**config.mk**
```make
export PLATFORM = ihp-sg13g2
export DESIGN_NAME = multi_cycle_sequencer206_flat
export DESIGN_NICKNAME = d
export VERILOG_FILES = /design/src/rtl/multi_cycle_sequencer206_if.sv /design/src/rtl/multi_cycle_sequencer206.sv /design/src/flat_wrapper.sv
export SDC_FILE = /design/constraint.sdc
export NUM_CORES = 1
export LEC_CHECK = 0
export ABC_AREA = 1
export BUFFER_PORTS_ARGS = -buffer_cell sg13g2_buf_2
export CORE_MARGIN = 35
export CORE_UTILIZATION = 50
export CTS_BUF_LIST = sg13g2_buf_16
export DETAILED_ROUTE_END_ITERATION = 10
export PLACE_DENSITY = 0.76
export RECOVER_POWER = 50
export SETUP_SLACK_MARGIN = 0.1
export SYNTH_ARGS = -nofsm -noshare
export SYNTH_HDL_FRONTEND = slang
export SYNTH_SLANG_ARGS = --single-unit
```
**constraint.sdc**
```tcl
create_clock -name clk -period 1.64 [get_ports clk]
set_clock_uncertainty 0.1 [all_clocks]
set_input_delay 0.246 -clock clk [delete_from_list [all_inputs] [get_ports clk]]
set_output_delay 0.246 -clock clk [all_outputs]
set_load 0.01 [all_outputs]
```
**src/rtl/multi_cycle_sequencer206_if.sv**
```systemverilog
`default_nettype none
// ============================================================================
// Module   : multi_cycle_sequencer206_if
// Brief    : Decoder, memory handshake and datapath control bundle for the
//            multi-cycle sequencer. The master side is the sequencer itself;
//            the slave side is its environment (decoder, memory, datapath).
// Revision : 1.0 - initial release
// ============================================================================
interface multi_cycle_sequencer206_if #(
    parameter int CNT_W = 32
) ();
    // Environment -> sequencer
    logic             run;
    logic             mem_ready;
    logic             is_jump;
    logic             is_branch;
    logic             branch_taken;
    logic             is_load;
    logic             is_store;
    logic             reg_wr;

    // Sequencer -> environment
    logic             mem_req;
    logic             mem_we;
    logic             mem_sel_data;
    logic             ir_wr;
    logic             pc_wr;
    logic [1:0]       pc_src;
    logic             reg_wr_en;
    logic [2:0]       state;
    logic             busy;
    logic             fault;
    logic             retired;
    logic [CNT_W-1:0] retire_cnt;

    modport master (
        input  run, mem_ready, is_jump, is_branch, branch_taken,
               is_load, is_store, reg_wr,
        output mem_req, mem_we, mem_sel_data, ir_wr, pc_wr, pc_src,
               reg_wr_en, state, busy, fault, retired, retire_cnt
    );

    modport slave (
        output run, mem_ready, is_jump, is_branch, branch_taken,
               is_load, is_store, reg_wr,
        input  mem_req, mem_we, mem_sel_data, ir_wr, pc_wr, pc_src,
               reg_wr_en, state, busy, fault, retired, retire_cnt
    );
endinterface
`default_nettype wire

```
**src/rtl/multi_cycle_sequencer206.sv**
```systemverilog
`default_nettype none
// ============================================================================
// Module   : multi_cycle_sequencer206
// Brief    : Multi-cycle control sequencer. Walks each instruction through
//            FETCH/DECODE/EXEC/MEM/WB over one shared handshaked memory port,
//            emits per-step write enables, counts retired instructions and
//            traps into a sticky FAULT state on a memory timeout.
// Revision : 1.0 - initial release
// ============================================================================
module multi_cycle_sequencer206 #(
    parameter int MEM_TIMEOUT = 16,
    parameter int CNT_W       = 32
) (
    input  wire logic                   clk,
    input  wire logic                   rst,
    multi_cycle_sequencer206_if.master  bus
);

    // Encoding 6 is unused; it falls into the default branch and traps.
    typedef enum logic [2:0] {
        S_IDLE   = 3'd0,
        S_FETCH  = 3'd1,
        S_DECODE = 3'd2,
        S_EXEC   = 3'd3,
        S_MEM    = 3'd4,
        S_WB     = 3'd5,
        S_FAULT  = 3'd7
    } state_t;

    localparam int                c_WAIT_W   = (MEM_TIMEOUT > 1) ? $clog2(MEM_TIMEOUT) : 1;
    localparam logic [c_WAIT_W-1:0] c_WAIT_MAX = c_WAIT_W'(MEM_TIMEOUT - 1);

    localparam logic [1:0] c_SRC_SEQ    = 2'b00;
    localparam logic [1:0] c_SRC_BRANCH = 2'b01;
    localparam logic [1:0] c_SRC_JUMP   = 2'b10;

    state_t              state_q, state_d;
    logic [c_WAIT_W-1:0] wait_q,  wait_d;
    logic [CNT_W-1:0]    cnt_q,   cnt_d;

    logic       w_mem_req;
    logic       w_mem_we;
    logic       w_mem_sel_data;
    logic       w_ir_wr;
    logic       w_pc_wr;
    logic [1:0] w_pc_src;
    logic       w_reg_wr_en;
    logic       w_retire;
    logic       w_timeout;
    logic       w_in_access;

    // Only FETCH and MEM wait on the memory port.
    assign w_in_access = (state_q == S_FETCH) || (state_q == S_MEM);

    generate
        if (MEM_TIMEOUT > 0) begin : g_timeout_on
            // Last permitted wait cycle has elapsed and memory still has not answered.
            assign w_timeout = (wait_q == c_WAIT_MAX) && !bus.mem_ready;
        end else begin : g_timeout_off
            assign w_timeout = 1'b0;
        end
    endgenerate

    // Next-state and strobe decode from the registered state plus same-cycle inputs.
    always_comb begin
        state_d        = state_q;
        w_mem_req      = 1'b0;
        w_mem_we       = 1'b0;
        w_mem_sel_data = 1'b0;
        w_ir_wr        = 1'b0;
        w_pc_wr        = 1'b0;
        w_pc_src       = c_SRC_SEQ;
        w_reg_wr_en    = 1'b0;
        w_retire       = 1'b0;

        case (state_q)
            S_IDLE: begin
                if (bus.run) begin
                    state_d = S_FETCH;
                end
            end

            S_FETCH: begin
                w_mem_req = 1'b1;
                if (bus.mem_ready) begin
                    w_ir_wr = 1'b1;
                    state_d = S_DECODE;
                end else if (w_timeout) begin
                    state_d = S_FAULT;
                end
            end

            S_DECODE: begin
                state_d = S_EXEC;
            end

            S_EXEC: begin
                if (bus.is_jump) begin
                    w_pc_wr     = 1'b1;
                    w_pc_src    = c_SRC_JUMP;
                    w_reg_wr_en = bus.reg_wr;
                    w_retire    = 1'b1;
                end else if (bus.is_branch) begin
                    w_pc_wr  = 1'b1;
                    w_pc_src = bus.branch_taken ? c_SRC_BRANCH : c_SRC_SEQ;
                    w_retire = 1'b1;
                end else if (bus.is_load || bus.is_store) begin
                    state_d = S_MEM;
                end else begin
                    state_d = S_WB;
                end
            end

            S_MEM: begin
                w_mem_req      = 1'b1;
                w_mem_sel_data = 1'b1;
                w_mem_we       = bus.is_store;
                if (bus.mem_ready) begin
                    if (bus.is_store) begin
                        w_pc_wr  = 1'b1;
                        w_retire = 1'b1;
                    end else begin
                        state_d = S_WB;
                    end
                end else if (w_timeout) begin
                    state_d = S_FAULT;
                end
            end

            S_WB: begin
                w_reg_wr_en = bus.reg_wr;
                w_pc_wr     = 1'b1;
                w_retire    = 1'b1;
            end

            S_FAULT: begin
                state_d = S_FAULT;
            end

            default: begin
                state_d = S_FAULT;
            end
        endcase

        // Instruction boundary: run is only looked at here and in IDLE.
        if (w_retire) begin
            state_d = bus.run ? S_FETCH : S_IDLE;
        end
    end

    // Wait counter restarts on every new memory access and counts unanswered cycles.
    always_comb begin
        wait_d = wait_q;
        if ((state_d != state_q) && ((state_d == S_FETCH) || (state_d == S_MEM))) begin
            wait_d = '0;
        end else if (w_in_access && !bus.mem_ready) begin
            wait_d = wait_q + 1'b1;
        end
    end

    // Retired-instruction counter wraps naturally at its width.
    always_comb begin
        cnt_d = cnt_q;
        if (w_retire) begin
            cnt_d = cnt_q + 1'b1;
        end
    end

    // State, wait counter and retire counter registers.
    always_ff @(posedge clk or posedge rst) begin
        if (rst) begin
            state_q <= S_IDLE;
            wait_q  <= '0;
            cnt_q   <= '0;
        end else begin
            state_q <= state_d;
            wait_q  <= wait_d;
            cnt_q   <= cnt_d;
        end
    end

    // Strobes are masked by rst so a write in flight is cut off the instant reset rises.
    assign bus.mem_req      = w_mem_req      & ~rst;
    assign bus.mem_we       = w_mem_we       & ~rst;
    assign bus.mem_sel_data = w_mem_sel_data & ~rst;
    assign bus.ir_wr        = w_ir_wr        & ~rst;
    assign bus.pc_wr        = w_pc_wr        & ~rst;
    assign bus.pc_src       = rst ? c_SRC_SEQ : w_pc_src;
    assign bus.reg_wr_en    = w_reg_wr_en    & ~rst;
    assign bus.retired      = w_retire       & ~rst;
    assign bus.state        = state_q;
    assign bus.busy         = (state_q != S_IDLE) && (state_q != S_FAULT);
    assign bus.fault        = (state_q == S_FAULT);
    assign bus.retire_cnt   = cnt_q;

endmodule
`default_nettype wire

```
**src/flat_wrapper.sv**
```systemverilog
// flat-port wrapper written by rule: the top's interface ports become plain ports
module multi_cycle_sequencer206_flat 
#(
    parameter int MEM_TIMEOUT = 16,
    parameter int CNT_W       = 32
)
  (clk, rst, bus_run, bus_mem_ready, bus_is_jump, bus_is_branch, bus_branch_taken, bus_is_load, bus_is_store, bus_reg_wr, bus_mem_req, bus_mem_we, bus_mem_sel_data, bus_ir_wr, bus_pc_wr, bus_pc_src, bus_reg_wr_en, bus_state, bus_busy, bus_fault, bus_retired, bus_retire_cnt);
  multi_cycle_sequencer206_if #(.CNT_W(CNT_W)) bus_i ();
  input  wire logic clk;
  input  wire logic rst;
  input wire logic [$bits(bus_i.run)-1:0] bus_run;
  input wire logic [$bits(bus_i.mem_ready)-1:0] bus_mem_ready;
  input wire logic [$bits(bus_i.is_jump)-1:0] bus_is_jump;
  input wire logic [$bits(bus_i.is_branch)-1:0] bus_is_branch;
  input wire logic [$bits(bus_i.branch_taken)-1:0] bus_branch_taken;
  input wire logic [$bits(bus_i.is_load)-1:0] bus_is_load;
  input wire logic [$bits(bus_i.is_store)-1:0] bus_is_store;
  input wire logic [$bits(bus_i.reg_wr)-1:0] bus_reg_wr;
  output wire logic [$bits(bus_i.mem_req)-1:0] bus_mem_req;
  output wire logic [$bits(bus_i.mem_we)-1:0] bus_mem_we;
  output wire logic [$bits(bus_i.mem_sel_data)-1:0] bus_mem_sel_data;
  output wire logic [$bits(bus_i.ir_wr)-1:0] bus_ir_wr;
  output wire logic [$bits(bus_i.pc_wr)-1:0] bus_pc_wr;
  output wire logic [$bits(bus_i.pc_src)-1:0] bus_pc_src;
  output wire logic [$bits(bus_i.reg_wr_en)-1:0] bus_reg_wr_en;
  output wire logic [$bits(bus_i.state)-1:0] bus_state;
  output wire logic [$bits(bus_i.busy)-1:0] bus_busy;
  output wire logic [$bits(bus_i.fault)-1:0] bus_fault;
  output wire logic [$bits(bus_i.retired)-1:0] bus_retired;
  output wire logic [$bits(bus_i.retire_cnt)-1:0] bus_retire_cnt;
  assign bus_i.run = bus_run;
  assign bus_i.mem_ready = bus_mem_ready;
  assign bus_i.is_jump = bus_is_jump;
  assign bus_i.is_branch = bus_is_branch;
  assign bus_i.branch_taken = bus_branch_taken;
  assign bus_i.is_load = bus_is_load;
  assign bus_i.is_store = bus_is_store;
  assign bus_i.reg_wr = bus_reg_wr;
  assign bus_mem_req = bus_i.mem_req;
  assign bus_mem_we = bus_i.mem_we;
  assign bus_mem_sel_data = bus_i.mem_sel_data;
  assign bus_ir_wr = bus_i.ir_wr;
  assign bus_pc_wr = bus_i.pc_wr;
  assign bus_pc_src = bus_i.pc_src;
  assign bus_reg_wr_en = bus_i.reg_wr_en;
  assign bus_state = bus_i.state;
  assign bus_busy = bus_i.busy;
  assign bus_fault = bus_i.fault;
  assign bus_retired = bus_i.retired;
  assign bus_retire_cnt = bus_i.retire_cnt;
  multi_cycle_sequencer206 #(.MEM_TIMEOUT(MEM_TIMEOUT), .CNT_W(CNT_W)) u_core (.clk(clk), .rst(rst), .bus(bus_i));
endmodule
```
==> run summary, run 1 <==
The layout has 400 filler cells. After detailed routing, the number of remaining DRC violations is 0. At the worst endpoint, the required time is 1290 ps. The final number of hold-violating endpoints is 0, and the number of setup violations in the final report is 0.

In the routed layout, each cell is associated on average with a via count of 5.456. The routed layout has 1795 vias. Buffers placed on the I/O ports in this run total 55. STA classifies the critical path startpoint as a register. The library cells used most frequently in the layout, excluding fill and tap cells, are 45 x sg13g2_buf_1, 41 x sg13g2_nand2_1, 39 x sg13g2_dfrbpq_1. Type of the most critical hold path: register to register. For this design the total switching power over the nets is 0.7704 mW. The worst-case IR drop observed on VDD is 5.711 mV. Along the worst path, the maximum fanout reaches 8.

The routed design uses 65 µm of Metal4 wire. The flow ran to the end, and the final reports show no timing, DRC or antenna violations. Entering global routing, the biggest net connects 9 pins. In this run the deepest clock path goes through 2 buffers. The switching share of power works out to 23.73%. The tools report the well tap count as 0. CTS placed an instance of sg13g2_buf_16 at the clock tree root. TritonCTS built the clock tree.

The logs give 9 for the number of buffers created by CTS and 7.825 mm for the sum of routed wire length over all layers. The post-synthesis instance area was 3747 µm²; the via count of the first global-routing pass was 1818. The logs give 50.99% for the sequential fraction of the synthesis area and 39 for the clock sink count.

The first global-routing pass estimated 11.98 mm of wire. After routing, the total negative slack on setup checks comes to 0 ps. The die is 156.6 µm tall.

The die area is 24510 µm². The clock-pin transition on the worst setup and hold timing paths works out to 20 ps. For the routing usage on Metal4, the log shows 0%.

The logs give 33.9% for the clock network fraction of design power and 0 for the remaining antenna violation count. The max-fanout violation count was 0; the mean instance size in the synthesized netlist was 14.87 µm². Final critical-path required period: 1457 ps. The peak-usage layer in the global routing report was Metal2. The tools report the total internal power as 2.476 mW.

The tools report the final number of max-transition violations as 0. For this block, wires on Metal2 add up to 4.592 mm. After detailed routing, the average wire length per cell comes to 23.78 µm. When the netlist entered floorplanning its net count stood at 262.

Leaving out fill and tap cells, the most frequent cell in the layout is sg13g2_buf_1. For the initial antenna violation count, the log shows 0. The logs give 3 for the number of H-tree branching levels and 340 for the count of nets after finishing.

The tools report the initial standard-cell utilization of the core as 52.15%. Setup repair after global routing left no endpoint under its margin. The run gives 1 as the warning count from the yosys run. 0 antenna diodes ended up in the layout. For this design the top-level I/O count stands at 56. The share of the clock period used by the worst path after layout was 88.86%; the die width was 156.6 µm.

Global routing used 4.455% of the available tracks across all layers. The number of hold buffers added after cts is 0, and the actual slew at the worst max-slew pin is 224.3 ps. The final weighted congestion of routability-driven global placement was 0.5150; the Metal2 usage was 11.77%. The synthesis-to-finish area growth is 25.38%, and the portion of total power attributed to sequential cells is 47.3%.

The timing-limited maximum frequency is 0.6862 GHz. Across the whole layout, storage elements account for 1911 µm². The first TritonRoute pass finished after 4 iterations.

Synthesis produced a netlist whose cell count is 252. In this run the static leakage power is 178.2 nW. Global routing finished with a remaining overflow of 0. At the worst endpoint, the arrival time is 1110 ps. The setup path with the least slack is of type register to output port. For the sum of net half-perimeters after detailed placement, the log shows 6.514 mm. The tools report the nature of the critical path endpoint as an output port. The routed design uses 3.166 mm of Metal3 wire. Combinational power share: 18.8%. Combined area of the multi-input logic cells: 1640 µm². The clock reaches the later pin of the worst-skew pair after 160 ps.

The total power divided by cell area was 691.1 nW/µm²; the first-iteration detailed-routing DRC count was 103. The tool flagged a number of max-cap violations equal to 0. The number of register bits inferred by synthesis is 39, and the cell row count is 22. The max-slew headroom at the worst pin was 91.06%; the overall power consumption was 3.246 mW. Synthesis instantiated 21 different standard cells from the library. In the global route stage, Metal3 resource usage came out at 6.608%.

The reg2reg setup slack is 210 ps, and the layout cell share with drive strength beyond 1 is 15.81%. Floorplan core area: 7185 µm².
## power by group through the flow
| stage | Combinational (mW) | Sequential [mW] | Clock (mW) |
|---|---|---|---|
| CTS | 0.627 | 1.54 | 1.11 |
| detailed placement | 0.624 | 1.55 | 0 |
| floorplan | 0.379 | 1.54 | 0 |
| global route | 0.702 | 1.55 | 1.15 |
| global placement | 0.616 | 1.54 | 0 |
| finish | 0.611 | 1.54 | 1.10 |
## through the flow
stage	instance area [µm²]	instances	setup slack (ps)	utilization (%)	hold WS, ps
after CTS	4719	325	159.7	65.68	199.5
final	4697	329	182.8	65.38	194.7
after global routing	4697	329	76.14	65.38	210.1
after global placement	4306	315	218.6	59.92	182.0
after floorplan	3747	252	204.9	-	196.9
after detailed placement	4306	315	176.6	59.92	191.8
## area by class of cell
type                            count  area share [%]
Clock buffer                        9           8.691
Clock inverter                      1          0.1159
Inverter                           33           4.094
Multi-Input combinational cell    179           34.92
Sequential cell                    39           40.67
Timing Repair Buffer               68           11.51
## path summary, 6_finish.rpt
check                                            end  cells past startpoint                      start
setup reg to reg           u_core.bus.retire_cnt[22]                     10        u_core.bus.state[0]
hold / removal             u_core.bus.retire_cnt[20]                      2  u_core.bus.retire_cnt[20]
setup / recovery                           bus_pc_wr                      6        u_core.bus.state[1]
max in group asynchronous  u_core.bus.retire_cnt[21]                      4                        rst
min in group asynchronous   u_core.bus.retire_cnt[3]                      2                        rst
hold reg to reg            u_core.bus.retire_cnt[20]                      2  u_core.bus.retire_cnt[20]
## per-layer routing
metal	vias up	share of wire [%]
Metal5	-	0
Metal4	0	0.83
Metal1	993	-
Metal3	10	40
Metal2	792	59
## synth_stat cells, drive strengths merged
master	number	area, µm²
nand3	17	154.2
a21oi	24	217.7
inv	33	192.3
nand2	46	352.0
nor3	11	121.6
nor2b	13	128.8
o21ai	3	27.22
nor2	41	315.7
buf	1	7.258
dfrbpq	39	1911
xnor2	11	159.7
nand2b	2	18.14
xor2	6	87.09
a22oi	1	10.85
nand4	4	43.55
## logic make-up (layout without fill, tap and decap cells)
| group | Yosys count | in the layout | synth area share, % |
|---|---|---|---|
| buf+inv | 34 | 111 | 5.327 |
| compound gates | 28 | 28 | 6.827 |
| xor+xnor | 17 | 17 | 6.586 |
| flops | 39 | 39 | 50.99 |
| simple gates | 134 | 134 | 30.27 |
## registers in the layout, summed over array words and instances (netlist names)
signal and flops:
u_core.wait_q 4, u_core.bus.retire_cnt 32, u_core.bus.state 3
## what timing repair did
item / in CTS / in global routing
setup buffers: 0 / 4
setup endpoints to repair: 0 / 11
resized for setup: 0 / 4
## worst max-delay path, cell delays in order, from the launching register on
cell             delay (ps)
sg13g2_dfrbpq_1         280
sg13g2_inv_1            130
sg13g2_nand2_1          110
sg13g2_nand2_1           80
sg13g2_nor2_2           160
sg13g2_nor2_1            90
sg13g2_buf_2            100
Power figures use the tool's default switching activity.
==> run 2: changes to the inputs <==
CELL_PAD_IN_SITES_DETAIL_PLACEMENT = 0   (was unset)
CELL_PAD_IN_SITES_GLOBAL_PLACEMENT = 1   (was unset)
CORE_ASPECT_RATIO = 0.75   (was unset)
CORE_UTILIZATION = 41   (was 50)
PLACE_DENSITY = 0.81   (was 0.76)
SLEW_MARGIN = 20   (was unset)
==> run summary, run 2 (synthesis gave the netlist of run 1 again) <==
Number of setup violations in the final report: 0 (unchanged). The buffer type at the clock tree root is sg13g2_buf_16 (unchanged). The timing-limited maximum frequency was 0.6833 GHz (was 0.6862 GHz); the number of iterations in the first detailed-routing pass was 4 (unchanged).

The tools report the portion of total power attributed to sequential cells as 47.5% (was 47.3%). The switching power is 0.7634 mW (was 0.7704 mW). The die width is 180.4 µm (was 156.6 µm). The area occupied by registers is 1911 µm² (unchanged). The combined global-route utilization of all metal layers is 3.931% (was 4.455%). The critical path class is register to output port (unchanged). Switching share of power: 23.61% (was 23.73%).

Setup repair after global routing left no endpoint under its margin. The tools report the nature of the critical path endpoint as an output port (unchanged). For the pin count of the biggest net entering global routing, the log shows 9 (unchanged). The synthesis-to-finish area growth works out to 24.21% (was 25.38%). The run finished with clean final reports. The data arrival at the endpoint of the critical path is 1120 ps (was 1110 ps), and the number of fillers in the final layout is 533 (was 400). The share of the clock period used by the worst path after layout was 89.24% (was 88.86%); the sum of net half-perimeters after detailed placement was 6.696 mm (was 6.514 mm). The critical path's largest stage delay is 280 ps (about the same), and the initial standard-cell utilization of the core is 42.94% (was 52.15%). The run gives 56 (unchanged) as the number of top-level pins. The nature of the critical path startpoint is a register (unchanged). The run gives 0 ps (unchanged) as the total negative setup slack. The number of hold buffers added after cts was 0 (unchanged). The remaining antenna violation count was 0 (unchanged); the final critical-path required period was 1464 ps (was 1457 ps). Number of flip-flops in the largest register: 32 (unchanged). For the buffer depth of the longest clock path, the log shows 2 (unchanged).

The final number of max-transition violations came out at 0 (unchanged). The startpoint of the lowest-slack register-to-register path was u_core.bus.state[0] (unchanged). For the clock network fraction of design power, the log shows 33.6% (was 33.9%). The count of nets after finishing was 335 (was 340); the total power divided by cell area was 694.7 nW/µm² (was 691.1 nW/µm²). The worst-path maximum fanout is 8 (unchanged), and the diode insertion count for antenna repair is 0 (unchanged).

The slowest library cell on the worst path is sg13g2_dfrbpq_1 (unchanged). The max-slew headroom at the worst pin came out at 91.32% (was 91.06%). Worst hold path startpoint: u_core.bus.retire_cnt[31] (was u_core.bus.retire_cnt[20]). The post-route worst hold slack is 196.2 ps (was 194.7 ps), and the overall power consumption is 3.233 mW (was 3.246 mW).

Depth of the worst register-to-register path: 10 (unchanged). The number of buffers created by CTS was 9 (unchanged). TritonCTS built the clock tree. The via count of the first global-routing pass was 1862 (was 1818). The sum of routed wire length over all layers is 7.927 mm (was 7.825 mm), and the floorplan core area is 8725 µm² (was 7185 µm²). The layout cell share with drive strength beyond 1 is 15.74% (was 15.81%), and the actual slew at the worst max-slew pin is 217.8 ps (was 224.3 ps). For the total number of vias, the log shows 1757 (was 1795).

The tools report the global-route wire length before repair as 12.33 mm (was 11.98 mm). The most numerous cell on the critical path was sg13g2_nand2_1 (unchanged). Final weighted congestion of routability-driven global placement: 0.4929 (was 0.5150). Number of buffers added on ports: 55 (unchanged). The run gives 0 (unchanged) as the well tap count. Initial antenna violation count: 0 (unchanged). The die outline height works out to 152.8 µm (was 156.6 µm). The combined area of the multi-input logic cells came out at 1640 µm² (unchanged). The combinational power share was 18.9% (was 18.8%). The hold path endpoint was u_core.bus.retire_cnt[31] (was u_core.bus.retire_cnt[20]). For the max-cap check violation count, the log shows 0 (unchanged).

The die area is 27560 µm² (was 24510 µm²). The worst-skew pair later-pin latency was 160 ps (about the same). The final number of hold-violating endpoints is 0 (unchanged), and the post-route DRC violation count is 0 (unchanged). The average wire per standard cell came out at 24.47 µm (was 23.78 µm). The clock-pin transition on the worst setup and hold timing paths is 20 ps (about the same), and the leakage power summed over all cells is 274.4 nW (was 178.2 nW). The run gives 39 (unchanged) as the clock sink count.

The cell count of the worst hold path was 2 (unchanged); the total internal power was 2.469 mW (was 2.476 mW). The tools report the reg2reg setup slack as 220 ps (was 210 ps). The run gives 1290 ps (about the same) as the required time of the critical path. The endpoint of the most critical register-to-register path is u_core.bus.retire_cnt[21] (was u_core.bus.retire_cnt[22]). The logs give 14.20 mV (was 5.711 mV) for the maximum vdd drop and 0 (unchanged) for the sum of overflow across all layers after global routing.

The tools report the cell row count as 21 (was 22). The number of H-tree branching levels came out at 3 (unchanged). The post-detailed-route via-to-cell ratio is 5.423 (was 5.456).

The run gives 0 (unchanged) as the max-fanout violation count. CP Cell Sequence: inv_1, nand2_1, nand2_1, nor2_2, nor2_1, buf_2 (unchanged). The first-iteration detailed-routing DRC count was 102 (was 103). The type of the most critical hold path is register to register (unchanged). Commonest cells after routing, fill and taps aside: 41 x sg13g2_nand2_1, 41 x sg13g2_buf_1, 39 x sg13g2_dfrbpq_1 (was 45 x sg13g2_buf_1, 41 x sg13g2_nand2_1, 39 x sg13g2_dfrbpq_1).
run 2: layout make-up:
class | count | share of cell area (%)
clock buffer | 9 | 8.772
clock inverter | 1 | 0.1170
timing repair buffer | 63 | 10.68
inverter | 33 | 4.133
multi-input combinational | 179 | 35.24
sequential | 39 | 41.05
run 2: stage by stage:
step / setup slack (ps) / cell area (µm²) / util [%] / cells
finish: 176.5 / 4654 / 53.34 / 324
global route: 53.39 / 4654 / 53.34 / 324
global placement: 215.3 / 4289 / 49.16 / 312
detailed placement: 170.0 / 4289 / 49.16 / 312
floorplan: 204.9 / 3747 / - / 252
CTS: 159.2 / 4703 / 53.90 / 322
run 2: per-layer routing:
layer / global-route usage [%] / up-vias / share of wire (%) / routed length [µm]
Metal4: 0 / 0 / 0.13 / 10
Metal3: 6.377 / 8 / 44 / 3522
Metal1: - / 984 / - / -
Metal2: 9.696 / 765 / 55 / 4394
Metal5: 0 / - / 0 / 0
run 2: critical path: cells and delay by family (launching register included):
kind / cells / cell delay, ps
buffers and inverters: 2 / 250
AND/OR/NAND/NOR: 4 / 430
flip-flops: 1 / 280
run 2: power by group through the flow:
stage | Combinational (mW) | Clock [mW] | Sequential [mW]
after floorplan | 0.379 | 0 | 1.54
after global placement | 0.627 | 0 | 1.55
after detailed placement | 0.629 | 0 | 1.55
after CTS | 0.630 | 1.10 | 1.54
after global routing | 0.696 | 1.14 | 1.55
final | 0.611 | 1.09 | 1.54
run 2: how the worst max path moves through the flow:
stage | from | to | slack, ps
CTS | u_core.bus.state[2] | bus_retired | 160
finish | u_core.bus.state[1] | bus_retired | 180
detailed placement | u_core.bus.state[2] | u_core.bus.retire_cnt[22] | 170
floorplan | rst | bus_reg_wr_en | 200
global placement | u_core.bus.state[2] | u_core.bus.retire_cnt[21] | 220
global route | u_core.bus.state[0] | u_core.bus.retire_cnt[23] | 50
run 2: repair_timing:
item / CTS / global route
setup buffers: 0 / 2
resized for setup: 0 / 4
endpoints found under the setup margin: 0 / 15
==> run 3: changes to the inputs <==
ABC_AREA = unset   (was 1)
CORE_UTILIZATION = 42   (was 41)
PLACE_DENSITY = 0.8   (was 0.81)
==> run summary, run 3 <==
The flow ran to the end, and the final reports show no timing, DRC or antenna violations. The run gives 20 (was 21) as the cell row count. The mean instance size in the synthesized netlist is 18.55 µm² (was 14.87 µm²), and the via count of the first global-routing pass is 1670 (was 1862).

The die width was 176.6 µm (was 180.4 µm). TritonCTS built the clock tree. For the first-iteration detailed-routing DRC count, the log shows 80 (was 102). Clock-pin transition on the worst setup and hold timing paths: 20 ps (about the same). The share of the clock period used by the worst path after layout was 90.29% (was 89.24%). The leading register cell type out of synthesis was sg13g2_dfrbpq_1 (unchanged). The number of distinct standard cells referenced by the synthesized netlist was 25 (was 21).

The top-area cell type share of the netlist area is 53.37% (was 50.99%). The run gives 160 ps (about the same) as the worst-skew pair later-pin latency. Most frequent cells after synthesis: 39 x sg13g2_dfrbpq_1, 28 x sg13g2_xnor2_1, 16 x sg13g2_nand2_1 (was 41 x sg13g2_nand2_1, 39 x sg13g2_dfrbpq_1, 36 x sg13g2_nor2_1).

The synthesis-to-finish area growth came out at 28.64% (was 24.21%). The tools report the nature of the critical path startpoint as a register (unchanged). The number of hold buffers added after cts came out at 0 (unchanged).

The required time of the critical path is 1580 ps (was 1290 ps), and the sum of overflow across all layers after global routing is 0 (unchanged). The combined global-route utilization of all metal layers was 3.901% (was 3.931%). The total length of routed Metal3 wires was 3.037 mm (was 3.522 mm); the layout cell share with drive strength beyond 1 was 15.85% (was 15.74%). The logs give 0 (unchanged) for the remaining antenna violation count and 7.706 mm (was 7.927 mm) for the sum of routed wire length over all layers. The cell with the most instances after synthesis is sg13g2_dfrbpq_1 (was sg13g2_nand2_1).

The number of iterations in the first detailed-routing pass came out at 3 (was 4). Worst setup path endpoint: u_core.bus.retire_cnt[22] (was bus_retired). The run gives 172.7 ps (was 196.2 ps) as the post-route worst hold slack. Routed wire length on Metal4: 22 µm (was 10 µm). The die area is 26480 µm² (was 27560 µm²). For the timing-limited maximum frequency, the log shows 0.6753 GHz (was 0.6833 GHz). The final critical-path required period is 1481 ps (was 1464 ps). The post-detailed-route via-to-cell ratio is 5.581 (was 5.423), and the buffer depth of the longest clock path is 2 (unchanged). The tools report the number of cells produced by synthesis as 193 (was 252). The post-route DRC violation count was 0 (unchanged). The largest area contributor in the synthesized netlist was sg13g2_dfrbpq_1 (unchanged). The warning count from the yosys run is 1 (unchanged), and the routed length on Metal2 is 4.646 mm (was 4.394 mm). The final number of hold-violating endpoints was 0 (unchanged); the average wire per standard cell was 27.13 µm (was 24.47 µm).

Number of flip-flops in the largest register: 32 (unchanged). Max-fanout violation count: 0 (unchanged). The run gives 203 (was 262) as the total nets after synthesis. The run gives 3.315 mW (was 3.233 mW) as the overall power consumption.

The number of top-level pins is 56 (unchanged), and the total negative setup slack is 0 ps (unchanged). The actual slew at the worst max-slew pin is 371.7 ps (was 217.8 ps). The final weighted congestion of routability-driven global placement came out at 0.4876 (was 0.4929). The critical path class was register to register (was register to output port). Setup repair after global routing left no endpoint under its margin. Top cells by area, synth: sg13g2_dfrbpq_1 53%, sg13g2_xnor2_1 11%, sg13g2_nand2_1 3.2% (was sg13g2_dfrbpq_1 51%, sg13g2_nand2_1 7.9%, sg13g2_nor2_1 7.0%). Number of fillers in the final layout: 450 (was 533).

Pin count of the biggest net entering global routing: 9 (unchanged). The tools report the global-route wire length before repair as 11.27 mm (was 12.33 mm). The post-synthesis instance area is 3580 µm² (was 3747 µm²).

The depth of the worst register-to-register path works out to 9 (was 10). The tools report the first element of the critical path as u_core.bus.state[2] (was u_core.bus.state[1]). The type of the most critical hold path was register to register (unchanged).

The total number of vias was 1585 (was 1757); the clock sink count was 39 (unchanged). The worst-path maximum fanout came out at 8 (unchanged). The number of setup violations in the final report is 0 (unchanged), and the leakage power summed over all cells is 240.6 nW (was 274.4 nW). The total power divided by cell area came out at 719.8 nW/µm² (was 694.7 nW/µm²). The floorplan core area is 8056 µm² (was 8725 µm²), and the number of H-tree branching levels is 3 (unchanged). Commonest cells after routing, fill and taps aside: 62 x sg13g2_buf_1, 33 x sg13g2_dfrbpq_1, 28 x sg13g2_xnor2_1 (was 41 x sg13g2_nand2_1, 41 x sg13g2_buf_1, 39 x sg13g2_dfrbpq_1).

For the combined area of the multi-input logic cells, the log shows 1559 µm² (was 1640 µm²). Nature of the critical path endpoint: a register (was an output port). The diode insertion count for antenna repair was 0 (unchanged).

For the count of nets after finishing, the log shows 295 (was 335). The most common cell after layout, fill and taps aside was sg13g2_buf_1. For the sum of net half-perimeters after detailed placement, the log shows 6.184 mm (was 6.696 mm). Utilization of the core after routing: 57.16% (was 53.34%). The reg2reg setup slack is 160 ps (was 220 ps), and the number of buffers added on ports is 55 (unchanged). The total placed cells including tap cells is 267 (was 312), and the max-cap check violation count is 0 (unchanged). The number of buffers created by CTS was 9 (unchanged). For the max-slew headroom at the worst pin, the log shows 85.18% (was 91.32%).

The logs give 0 (unchanged) for the initial antenna violation count and 0 (unchanged) for the final number of max-transition violations. Maximum vdd drop: 4.398 mV (was 14.20 mV). Die outline height: 150.0 µm (was 152.8 µm).

The number of standard cells in the final layout excluding fillers came out at 284 (was 324). Number of register bits inferred by synthesis: 39 (unchanged). The area occupied by registers was 1921 µm² (was 1911 µm²). The logs give 53.37% (was 50.99%) for the sequential fraction of the synthesis area and 44.44% (was 42.94%) for the initial standard-cell utilization of the core. The startpoint of the lowest-slack register-to-register path is u_core.bus.state[2] (was u_core.bus.state[0]). Endpoint of the most critical register-to-register path: u_core.bus.retire_cnt[22] (was u_core.bus.retire_cnt[21]).

For the well tap count, the log shows 0 (unchanged). For the data arrival at the endpoint of the critical path, the log shows 1420 ps (was 1120 ps). The buffer type at the clock tree root was sg13g2_buf_16 (unchanged).
==> run 3: how the worst min path moves through the flow <==
stage / cells after the start / to / startpoint
after floorplan: 1 / u_core.bus.retire_cnt[31] / u_core.bus.retire_cnt[31]
after global placement: 1 / u_core.bus.retire_cnt[31] / u_core.bus.retire_cnt[31]
after CTS: 1 / u_core.bus.retire_cnt[31] / u_core.bus.retire_cnt[31]
final: 1 / u_core.bus.retire_cnt[31] / u_core.bus.retire_cnt[31]
after global routing: 1 / u_core.bus.retire_cnt[31] / u_core.bus.retire_cnt[31]
after detailed placement: 1 / u_core.bus.retire_cnt[31] / u_core.bus.retire_cnt[31]
==> run 3: critical path: stages, from the launching register on <==
cell,delay [ps]
sg13g2_dfrbpq_1,170
sg13g2_buf_1,170
sg13g2_nand2b_2,80
sg13g2_nor2_1,90
sg13g2_o21ai_1,110
sg13g2_nor4_2,170
sg13g2_buf_2,130
sg13g2_buf_1,80
sg13g2_nand4_1,140
sg13g2_xnor2_1,110
==> run 3: kinds of logic after synthesis <==
logic type / after synthesis / share of synthesized area [%]
mux: 1 / 0.5068
simple gates: 85 / 23.06
flops: 39 / 53.37
xor+xnor: 36 / 14.60
buf+inv: 13 / 3.142
compound gates: 19 / 5.321
==> run 3: power breakdown <==
part / internal (mW) / switching, mW
registers: 1.47 / 0.0791
clock network: 0.797 / 0.298
logic: 0.285 / 0.381
total: 2.56 / 0.758
==> run 3: metrics by stage <==
| step | setup WS (ps) | instance area, µm² |
|---|---|---|
| 3_5_place_dp | 98.65 | 4188 |
| 5_1_grt | 56.85 | 4605 |
| 4_1_cts | 123.9 | 4618 |
| 6_report | 159.3 | 4605 |
| 3_3_place_gp | 146.5 | 4188 |
| 2_1_floorplan | 171.2 | 3582 |
==> run 3: per-layer routing <==
layer,global-route usage [%],share of wire (%)
Metal2,10.20,60
Metal5,0,0
Metal4,0,0.29
Metal3,5.897,39
==> run 3: cell type report <==
| type | instances | share of cell area, % |
|---|---|---|
| timing repair buffer | 86 | 14.50 |
| multi-input combinational | 141 | 33.85 |
| inverter | 8 | 0.9456 |
| clock inverter | 1 | 0.1182 |
| clock buffer | 9 | 8.865 |
| sequential | 39 | 41.73 |
==> run 3: repair_timing <==
| action | 4_1_cts | 5_1_grt |
|---|---|---|
| endpoints found under the setup margin | 1 | 20 |
| pin swaps | 0 | 8 |
| gates resized for setup | 0 | 12 |
| setup buffers | 2 | 5 |
